===== src/rtl/instr_fetch_queue.sv =====
// i281 fetch front-end: drives the PC load port, issues ROM reads and buffers returns in a DEPTH-entry queue.
// Optional build macro IFQ_STATS_EN adds saturating Fetch_Count / Flush_Count outputs.
module instr_fetch_queue #(
    parameter int N     = 6,
    parameter int W     = 16,
    parameter int DEPTH = 2
) (
    input  logic         Clock,
    input  logic         Reset,
    input  logic [N-1:0] PC_Output,
    output logic [N-1:0] PC_Input,
    output logic         Control,
    output logic [N-1:0] IMem_Addr,
    output logic         IMem_En,
    input  logic [W-1:0] IMem_Data,
    input  logic         Redirect_Valid,
    input  logic [N-1:0] Redirect_Target,
    output logic         Instr_Valid,
    input  logic         Instr_Ready,
    output logic [W-1:0] Instr_Data,
    output logic [N-1:0] Instr_PC
`ifdef IFQ_STATS_EN
    ,
    output logic [7:0]   Fetch_Count,
    output logic [7:0]   Flush_Count
`endif
);

    localparam int PW = (DEPTH > 1) ? $clog2(DEPTH) : 1;
    localparam int CW = $clog2(DEPTH + 1);
    localparam int OW = CW + 1;

    logic [W-1:0]  data_reg [DEPTH];
    logic [N-1:0]  pc_reg   [DEPTH];
    logic [PW-1:0] rd_ptr_reg;
    logic [PW-1:0] wr_ptr_reg;
    logic [CW-1:0] count_reg;
    logic          inflight_reg;
    logic [N-1:0]  inflight_pc_reg;

    logic          deq;
    logic          enq;
    logic          issue;
    logic [OW-1:0] occupancy;

    function automatic logic [PW-1:0] ptr_inc(input logic [PW-1:0] p);
        if (p == PW'(DEPTH - 1))
            return '0;
        else
            return p + PW'(1);
    endfunction

    assign Instr_Valid = (count_reg != '0) & ~Redirect_Valid;
    assign Instr_Data  = data_reg[rd_ptr_reg];
    assign Instr_PC    = pc_reg[rd_ptr_reg];
    assign deq         = Instr_Valid & Instr_Ready;
    assign enq         = inflight_reg & ~Redirect_Valid;

    // Entries already held or on their way, less the one leaving this cycle.
    assign occupancy = OW'(count_reg) + OW'(inflight_reg) - OW'(deq);
    assign issue     = ~Reset & ~Redirect_Valid & (occupancy < OW'(DEPTH));

    assign IMem_Addr = PC_Output;
    assign IMem_En   = issue;

    always_comb begin
        Control  = 1'b0;
        PC_Input = PC_Output;
        if (!Reset) begin
            if (Redirect_Valid) begin
                Control  = 1'b1;
                PC_Input = Redirect_Target;
            end else if (issue) begin
                Control  = 1'b1;
                PC_Input = PC_Output + N'(1);
            end
        end
    end

    always_ff @(posedge Clock or posedge Reset) begin
        if (Reset) begin
            rd_ptr_reg      <= '0;
            wr_ptr_reg      <= '0;
            count_reg       <= '0;
            inflight_reg    <= 1'b0;
            inflight_pc_reg <= '0;
        end else if (Redirect_Valid) begin
            rd_ptr_reg   <= '0;
            wr_ptr_reg   <= '0;
            count_reg    <= '0;
            inflight_reg <= 1'b0;
        end else begin
            if (enq)
                wr_ptr_reg <= ptr_inc(wr_ptr_reg);
            if (deq)
                rd_ptr_reg <= ptr_inc(rd_ptr_reg);
            case ({enq, deq})
                2'b10:   count_reg <= count_reg + CW'(1);
                2'b01:   count_reg <= count_reg - CW'(1);
                default: count_reg <= count_reg;
            endcase
            inflight_reg <= issue;
            if (issue)
                inflight_pc_reg <= PC_Output;
        end
    end

    // Payload storage needs no reset; validity is tracked by count_reg.
    for (genvar gi = 0; gi < DEPTH; gi++) begin : g_entry
        always_ff @(posedge Clock) begin
            if (enq && (wr_ptr_reg == PW'(gi))) begin
                data_reg[gi] <= IMem_Data;
                pc_reg[gi]   <= inflight_pc_reg;
            end
        end
    end

    always_ff @(posedge Clock) begin
        if (!Reset)
            assert (!(inflight_reg && (count_reg == CW'(DEPTH))));
    end

`ifdef IFQ_STATS_EN
    logic [7:0] fetch_count_reg;
    logic [7:0] flush_count_reg;

    always_ff @(posedge Clock or posedge Reset) begin
        if (Reset) begin
            fetch_count_reg <= '0;
            flush_count_reg <= '0;
        end else begin
            if (IMem_En && (fetch_count_reg != 8'hFF))
                fetch_count_reg <= fetch_count_reg + 8'd1;
            if (Redirect_Valid && (flush_count_reg != 8'hFF))
                flush_count_reg <= flush_count_reg + 8'd1;
        end
    end

    assign Fetch_Count = fetch_count_reg;
    assign Flush_Count = flush_count_reg;
`endif

endmodule


===== config.mk =====
export PLATFORM = asap7
export DESIGN_NAME = instr_fetch_queue
export DESIGN_NICKNAME = d
export VERILOG_FILES = /design/src/rtl/instr_fetch_queue.sv
export SDC_FILE = /design/constraint.sdc
export NUM_CORES = 1
export LEC_CHECK = 0
export ABC_AREA = 1
export BUFFER_PORTS_ARGS = -buffer_cell BUFx3_ASAP7_75t_R
export CORE_ASPECT_RATIO = 0.9
export CORE_UTILIZATION = 35
export CORNER = BC
export CTS_BUF_LIST = BUFx8_ASAP7_75t_R
export DETAILED_ROUTE_END_ITERATION = 12
export PLACE_DENSITY_LB_ADDON = 0.1
export SLEW_MARGIN = 10
export SYNTH_ARGS = -nofsm -noshare
export SYNTH_HDL_FRONTEND = slang
export SYNTH_SLANG_ARGS = --single-unit

===== constraint.sdc =====
# times in ps, capacitances in fF
create_clock -name Clock -period 250 [get_ports Clock]
set_clock_uncertainty 5 [all_clocks]
set_input_delay 50 -clock Clock [delete_from_list [all_inputs] [get_ports Clock]]
set_output_delay 50 -clock Clock [all_outputs]
set_load 1 [all_outputs]

==> out/qor.txt <==
status -> complete, but fails checks
violations in the final reports -> setup timing
largest net degree at the start of global routing -> 45
critical path cell sequence -> AOI21x1 -> NAND3x1 -> OAI21x1 -> NAND2x2 -> XNOR2x2 -> AO21x1 -> BUFx3
drt drc -> 0
GR Overflow Total -> 0
Final GP Congestion -> 0.515
Vert. Die Dim -> 12.2 um
critical path class -> reg -> out
worst hold path type -> in -> reg
boundary pin count -> 69
post-route cell area -> 50.2 um^2
synth top area cells -> DFFHQNx1 (32%), AO21x1 (13%), DFFASRHQNx1 (10%)
Clock Latency Late Sink -> 38 ps
nets@finish -> 434
Ys Warns -> 1
worst setup slack after layout -> -19.7 ps
worst path required time -> 195 ps
post-DP HPWL -> 562 um
area leader, netlist -> DFFHQNx1
antenna cells -> 0
Top delay family on crit path -> flip-flops
Cell Area, Synth -> 40.2 um^2
slowest CP cell -> DFFASRHQNx1
Final Slew Violations -> 0
final setup fails -> 6
arrival time at the worst endpoint -> 215 ps
hold_buf cts -> 0
core box area -> 112 um^2
worst vdd ir -> 12700 uV
Setup crit start kind -> flip-flop
fmax -> 3710 MHz
CTS tree -> done
DR WL/cell -> 1.60 um
via count -> 2888
CTS sink count -> 55
RSZ-0062 raised after global routing -> true
top-area cell type share of the netlist area -> 31.9%
final core occ -> 44.7%
Slew HR -> 76.2%
Initial Utilization -> 35.8%
syn avg cell area -> 0.126 um^2
Fillers -> 588
Max clock buf depth -> 2
commonest non-fill, non-tap cell in the layout -> BUFx3
Syn-to-layout area delta -> 24.9%
minimum clock period -> 270 ps
Final Cycle Share -> 108%
Gate Count Post-Synth -> 318
H-tree Lvls -> 2
final hold vios -> 0
cell leakage power -> 28.6 nW
Port Buf Inserts -> 68
Post-DRT Antenna Nets -> 0
row count -> 37
drt pass-1 iters -> 3
first-pass GRT wire length -> 1280 um
via/cell ratio -> 6.05
CTS Buf Count -> 5
Root Buffer -> BUFx8
power density over cell area -> 33000 mW/mm^2
Die Span X -> 13.3 um
Detailed Route WL -> 762 um
Least-Margin Pin Slew -> 76.3 ps
vias in the first global route -> 2825
sequential cell area fraction in the yosys report -> 42.3%
Bufs and invs on worst path -> 1
Clock transition at path regs -> 15 ps
Worst Path Max Fanout -> 5
most frequent cells in the layout -> BUFx3 (89), AO21x1 (60), DFFHQNx1 (44), NOR2x1 (41), INVx1 (36)
Max Cap Viol -> 0
max reg flops -> 32
die area -> 162 um^2
Cell Area, Placed -> 48.2 um^2
Synth Register Bits -> 55
Fin Setup TNS -> -91.4 ps
post-synth cell types -> 27
share of layout cells above drive strength 1 -> 32.5%
critical path's largest stage delay -> 51 ps
DR iter-0 viols -> 36
total track usage -> 5.99%
Crit. End Element -> output pin
-- cells in the mapped netlist --
master and count:
AO21x1 60, DFFHQNx1 44, NOR2x1 41, INVx1 36, BUFx2 22, NAND2x1 22
AND3x1 18, OA21x2 18, OAI21x1 15, DFFASRHQNx1 11, AOI21x1 6, AOI22x1 5
AND2x2 4, NAND3x1 2, XNOR2x2 2, AO21x2 1, AO22x1 1, BUFx12f 1
BUFx4f 1, BUFx6f 1, INVx6 1, NAND2x2 1, NOR2x2 1, OAI22x1 1
OR3x4 1, TIEHIx1 1, XOR2x2 1
-- worst reg2reg max path: cells and delay by family (launching register included) --
family | cells | stage delay, ps
DFF | 1 | 51
and+or+nand+nor | 3 | 47
AOI/OAI and AO/OA | 3 | 44
buffers and inverters | 3 | 43
-- cell type report --
cell class	count	area [um^2]	area share [%]
Clock buffer	6	1.05	2.09
Timing Repair Buffer	92	8.22	16.4
Sequential cell	55	17.0	33.9
Clock inverter	2	0.131	0.262
Inverter	37	1.69	3.37
Tie cell	11	0.481	0.959
Tap cell	74	2.16	4.30
Multi-Input combinational cell	200	19.4	38.7
-- through the flow --
step,setup WS (ps),hold slack (ps),cells,total power [mW]
floorplan,5.39,37.3,328,1.22
global placement,6.98,38.6,462,1.44
detailed placement,4.67,39.0,462,1.44
CTS,-22.9,20.7,475,1.67
global route,-28.2,19.5,477,1.72
finish,-19.7,20.7,477,1.66
-- power by group --
part	internal (mW)	total, mW	switching [mW]
Sequential	0.610	0.715	0.105
Clock	0.112	0.221	0.109
Combinational	0.418	0.719	0.302
-- worst paths after layout --
path | from | end | slack (ps) | cells after the start
min in group asynchronous | Reset | inflight_pc_reg[5]$_DFFE_PP0P_ | 43 | 3
min | IMem_Data[8] | data_reg[1][8]$_DFFE_PP_ | 21 | 2
max | count_reg[0]$_DFFE_PP0P_ | PC_Input[0] | -20 | 7
max in group asynchronous | Reset | rd_ptr_reg$_DFFE_PP0P_ | 178 | 3
max reg2reg | count_reg[0]$_DFFE_PP0P_ | inflight_pc_reg[4]$_DFFE_PP0P_ | 47 | 9
min reg2reg | inflight_pc_reg[0]$_DFFE_PP0P_ | pc_reg[1][0]$_DFFE_PP_ | 38 | 1
-- layer usage --
layer	routed length, um	GRT usage, %
M3	343	11.2
M6	0	0
M2	318	14.0
M4	60	2.21
M5	40	2.07
M7	0	0
-- what timing repair did --
action | in CTS | in global routing
hold endpoints to repair | 0 | 0
gates resized for setup | 4 | 2
pin swaps | 6 | 2
setup endpoints to repair | 7 | 8
setup buffers | 5 | 3
-- cell families after synthesis --
kind of cell | share of synthesized area, %
and+or+nand+nor | 20.4
buffers and inverters | 9.51
xor gates and xnor gates | 1.20
other | 0.109
DFF | 42.3
AOI/OAI and AO/OA | 26.5
Power figures use the tool's default switching activity.
